**config.mk**
```make
export PLATFORM = asap7
export DESIGN_NAME = multiplier_datapath_taint_track_word
export DESIGN_NICKNAME = d
export VERILOG_FILES = /design/src/rtl/multiplier_datapath_taint_track_word.sv
export SDC_FILE = /design/constraint.sdc
export NUM_CORES = 1
export LEC_CHECK = 0
export BUFFER_PORTS_ARGS = -buffer_cell BUFx4_ASAP7_75t_R
export CORE_UTILIZATION = 55
export CORNER = BC
export CTS_CLUSTER_SIZE = 12
export DETAILED_ROUTE_END_ITERATION = 8
export MAX_ROUTING_LAYER = M5
export PLACE_DENSITY = 0.85
export SLEW_MARGIN = 10
export SYNTH_ARGS = -nofsm -noshare
export SYNTH_HDL_FRONTEND = slang
export SYNTH_SLANG_ARGS = --single-unit
```
**constraint.sdc**
```tcl
# times in ps, capacitances in fF
create_clock -name clk -period 254 [get_ports clk]
set_input_delay 25.4 -clock clk [delete_from_list [all_inputs] [get_ports clk]]
set_output_delay 25.4 -clock clk [all_outputs]
set_load 10 [all_outputs]
```
**src/rtl/multiplier_datapath_taint_track_word.sv**
```systemverilog
// Shift-add datapath for a sequential multiplier: multiplicand, multiplier and
// running-sum registers, each carrying a sticky word-level taint bit.
module multiplier_datapath_taint_track_word #(
  parameter int WIDTH = 4
) (
  input  logic               clk,
  input  logic               rst,
  input  logic [WIDTH-1:0]   multiplicand,
  input  logic               multiplicand_t,
  input  logic [WIDTH-1:0]   multiplier,
  input  logic               multiplier_t,
  input  logic               rsload,
  input  logic               rsload_t,
  input  logic               rsclear,
  input  logic               rsclear_t,
  input  logic               rsshr,
  input  logic               rsshr_t,
  input  logic               mrld,
  input  logic               mrld_t,
  input  logic               mdld,
  input  logic               mdld_t,
  output logic [WIDTH-1:0]   multiplierReg,
  output logic               multiplierReg_t,
  output logic [2*WIDTH-1:0] product,
  output logic               product_t
);

  logic [WIDTH-1:0] md;
  logic             md_t;
  logic [WIDTH-1:0] mr;
  logic             mr_t;
  logic [2*WIDTH:0] rs;
  logic             rs_t;

  // Upper part of the running sum plus multiplicand; the extra bit is the
  // guard that absorbs the carry before the next shift.
  logic [WIDTH:0]   upper_sum;

  always_comb begin
    upper_sum = rs[2*WIDTH:WIDTH] + {1'b0, md};
  end

  always_ff @(posedge clk) begin
    if (!rst) begin
      md   <= '0;
      md_t <= 1'b0;
      mr   <= '0;
      mr_t <= 1'b0;
    end else begin
      if (mdld) md <= multiplicand;
      md_t <= (mdld ? multiplicand_t : md_t) | mdld_t;
      if (mrld) mr <= multiplier;
      mr_t <= (mrld ? multiplier_t : mr_t) | mrld_t;
    end
  end

  // Strobe priority: clear, then load, then shift. The add reads the current
  // md/md_t, so a same-cycle mdld only affects later additions.
  always_ff @(posedge clk) begin
    if (!rst) begin
      rs   <= '0;
      rs_t <= 1'b0;
    end else if (rsclear) begin
      rs   <= '0;
      rs_t <= rsclear_t;
    end else begin
      if (rsload) begin
        rs[2*WIDTH:WIDTH] <= upper_sum;
      end else if (rsshr) begin
        rs <= {1'b0, rs[2*WIDTH:1]};
      end
      rs_t <= rs_t | rsclear_t | rsload_t | rsshr_t | (rsload & md_t);
    end
  end

  assign multiplierReg   = mr;
  assign multiplierReg_t = mr_t;
  assign product         = rs[2*WIDTH-1:0];
  assign product_t       = rs_t;

endmodule

```
### After elaboration in Yosys (flattened, before gate mapping)

Index checks and enable logic that the tools add are counted.

* logic and storage cells: 25
* output and inout port bits: 14
* flip-flop bits (word level): 20

* reductions and logical operators: 3
* $add $sub $neg: 1
* mux-type cells: 5
* bitwise logic cells: 9

Operators with widths (count)
* $mux 9: 1
* $or 1x1->1: 6
* $add 5x4->5: 1
* $mux 5: 1
* $mux 1: 3
* $not 1->1: 2
* $reduce_and 2->1: 1
* $reduce_bool 2->1: 1
* $reduce_or 2->1: 1
* $and 1x1->1: 1

### Longest topological paths before layout

* depth in word-level cells: 5
* depth in mapped cells: 7

### Worst setup path before layout

Ideal clock, no wire load.

* path kind: register to register
* start point: register rs[4]
* end point: register rs[8]
* data arrival time: 161.2 ps
* cell stages (with the launch flop): 8
* buffers on the path: 0
* slack: 77.5 ps
* setup time: 15.3 ps
* cell sequence: DFFHQNx1 > OR2x2 > FAx1 > INVx1 > OA22x2 > AOI221x1 > OR3x1 > AOI21x1

* cells in the longest elaborated chain, start to end: 2

Ends and longest elaborated chain
* start: declaration: line 32 `logic [2*WIDTH:0] rs;`
* start signal: indexed assignment: line 68 `rs[2*WIDTH:WIDTH] <= upper_sum;`
* start signal: assignment: line 70 `rs <= {1'b0, rs[2*WIDTH:1]};`
* $add 5x4->5: line 40 `upper_sum = rs[2*WIDTH:WIDTH] + {1'b0, md};`
* $mux 5: line 67 `if (rsload) begin`

Every way passes these cells.
A chain may end at the register's enable or synchronous reset.

### Worst setup path in the final report

Same ends and word-level chain as after synthesis.

==> results.py <==
metrics = {
    "placement": {
        "port_buffers": 35,
        "dp_hpwl_um": 214,
        "gp_congestion": 0.527,
    },
    "logic_synthesis": {
        "synth_most_common_cell": "INVx1",
        "yosys_warnings": 1,
        "ys_ff_latch": 20,
        "ys_top_cells_by_area": "DFFHQNx1, OA211x2, NAND2x1",
        "synth_ff_type": "DFFHQNx1",
        "synth_area_leader_cell": "DFFHQNx1",
        "synth_common_cells": "INVx1, DFFHQNx1, OA211x2",
        "synth_top_area_share_pct": 38.5,
        "synthArstFlopShare_pct": 0,
        "post_synth_inst_count": 121,
        "yosysSeqAreaShare_pct": 38.5,
        "synth.distinct_cells": 23,
        "synth_area_sq_um": 15.1,
        "synth.net_count": 144,
        "synth_area_per_cell_sq_um": 0.125,
    },
    "worst_hold_path": {
        "min-delay-start": "mrld_t",
        "min_path_type": "in -> reg",
        "hold_path_depth": 2,
        "whs_endpoint": "multiplierReg_t",
    },
    "power_and_ir_drop": {
        "power_switching_uw": 74.6,
        "swShare_pct": 30.2,
        "power-per-cell-area_nw_per_um2": 13100,
        "pwr-share-clk_pct": 21.1,
        "p_leak_nw": 11.5,
        "total_power_uw": 247,
        "power_frac_seq_pct": 52.7,
        "internal_power_uw": 173,
        "irDropWorstVdd_mv": 5.07,
        "p_comb_share_pct": 26.2,
    },
    "timing": {
        "timing.hold.ws_ps": 8.89,
        "tightest_slew_ps": 50.4,
        "period_needed_ps": 186,
        "finalSetupTns_ps": 0,
        "setup_viol": 0,
        "rsz0062_at_grt": "no",
        "fin_crit_sh_pct": 73.3,
        "finalHoldViolCount": 0,
        "final_max_slew_viol_count": 0,
        "finClkSkew_ps": 2.56,
        "max_freq_ghz": 5.37,
        "max_slew_margin_pct": 84.3,
    },
    "critical_path": {
        "r2r_slack_ps": 68,
        "r2r_end": "rs[8]",
        "path_max_fanout": 6,
        "r2r_cells": 7,
        "critPathLaunchType": "flop",
        "r2r-start": "rs[4]",
        "critPathArrivalTime_ps": 212,
        "critPathKind": "reg -> reg",
        "crit_required_ps": 280,
        "end_kind": "flop",
    },
    "detailed_routing": {
        "drt_wl_total_um": 257,
        "wl_per_cell_um": 1.40,
        "vias": 1054,
        "drc": 0,
        "drt_iter0_markers": 26,
        "first_pass_iters": 2,
        "ant_nets": 0,
        "viasPerCell": 5.73,
    },
    "clock_network": {
        "cts_tree": "built",
        "cts_resized": 0,
        "ctsHoldBuffers": 0,
        "clock_latency_ps": 34,
        "numCtsBuffers": 3,
        "cts_buffer_depth": 2,
        "path_clk_slew_ps": 24,
        "clock-sinks": 20,
        "ctsRootBufferMaster": "BUFx2",
        "h-tree-depth": 1,
        "cts_setup_buffers": 0,
    },
    "final_layout": {
        "num_antenna_cells": 0,
        "fin_util_pct": 71.2,
        "layout.nets": 171,
        "drive_above_1_share_pct": 46.6,
        "syn_to_final_growth_pct": 25.0,
    },
    "global_routing": {
        "track_usage_pct": 8.10,
        "grt_max_degree": 14,
        "grt_pass1_wl_um": 412,
        "grt_pass1_vias": 1025,
        "grt.overflow.total": 0,
    },
    "die": {
        "die_w_um": 7.25,
        "core_sq_um": 26.6,
        "dieArea_sq_um": 52.5,
        "num_io_pins": 36,
        "die_h_um": 7.25,
        "core.rowCount": 19,
        "start_util_pct": 57.0,
    },
    "outcome": {
        "status": "completed",
    },
    "job": {
        "cap_violations": 0,
    },
}
## metal layers
layer | routed length, um | vias up | track usage [%]
M1 | - | 437 | -
M2 | 96 | 530 | 13.1
M3 | 115 | 65 | 10.9
M4 | 26 | 22 | 2.60
M5 | 18 | 0 | 4.32
M6 | 0 | 0 | -
M7 | 0 | - | -
## registers in the layout, summed over array words and instances (netlist names)
name and count:
rs 9, md 4, multiplierReg 4, md_t 1, multiplierReg_t 1, product_t 1
## stage by stage
step                      cells  instance area (sq um)  setup slack, ps
after floorplan             121                   15.1             77.5
after global placement      181                   18.7             74.2
after detailed placement    181                   18.7             70.1
after CTS                   184                   18.9             69.8
after global routing        184                   18.9             61.4
final                       184                   18.9             67.8
## logic make-up after synthesis
kind of cell	after synthesis	share of synthesized area, %
buf+inv	37	14.2
fa+ha+maj	1	1.35
simple gates	25	14.8
xor+xnor	3	3.27
flops	20	38.5
compound gates	35	27.8
## how the worst max path moves through the flow
stage / start / endpoint / slack [ps] / cells past startpoint
6_report: rs[4] / rs[8] / 68 / 7
5_1_grt: rs[4] / rs[8] / 61 / 7
4_1_cts: rs[4] / rs[8] / 70 / 7
3_5_place_dp: rs[4] / rs[8] / 70 / 7
3_3_place_gp: rs[4] / rs[8] / 74 / 7
2_1_floorplan: rs[4] / rs[8] / 78 / 7
## layout make-up
class	count	area, sq um
sequential	20	5.83
fill	148	7.65
inverter	24	1.05
timing repair buffer	35	3.57
multi-input combinational	64	7.16
clock buffer	3	0.219
tap	38	1.11
## power by group through the flow
stage | Clock (mW) | Combinational [mW] | Sequential [mW]
floorplan | 0 | 0.0476 | 0.133
global placement | 0 | 0.0642 | 0.135
detailed placement | 0 | 0.0649 | 0.135
CTS | 0.0530 | 0.0650 | 0.130
global route | 0.0551 | 0.0667 | 0.131
finish | 0.0523 | 0.0647 | 0.130
## worst max-delay path, cell delays in order (launching register included)
cell      delay, ps
DFFHQNx1         55
OR2x2            23
FAx1             17
INVx1            14
OA22x2           18
AOI221x1         15
OR3x1            26
AOI21x1           9
## cell usage in the layout (no fill, tap or decap)
cell type,netlist,final
BUFx4,0,35
INVx1,24,24
DFFHQNx1,20,20
OA211x2,16,16
NAND2x1,15,15
AO21x1,5,5
OA21x2,5,5
NOR2x1,4,4
AND2x2,3,3
AOI211x1,3,3
BUFx2,10,3
AO32x1,2,2
XNOR2x2,2,2
OR2x2,1,1
OA22x2,1,1
AOI221x1,1,1
OR3x1,1,1
AOI21x1,1,1
OA222x2,1,1
XNOR2x1,1,1
AND2x4,1,1
FAx1,1,1
(Power assumes the default switching activity.)
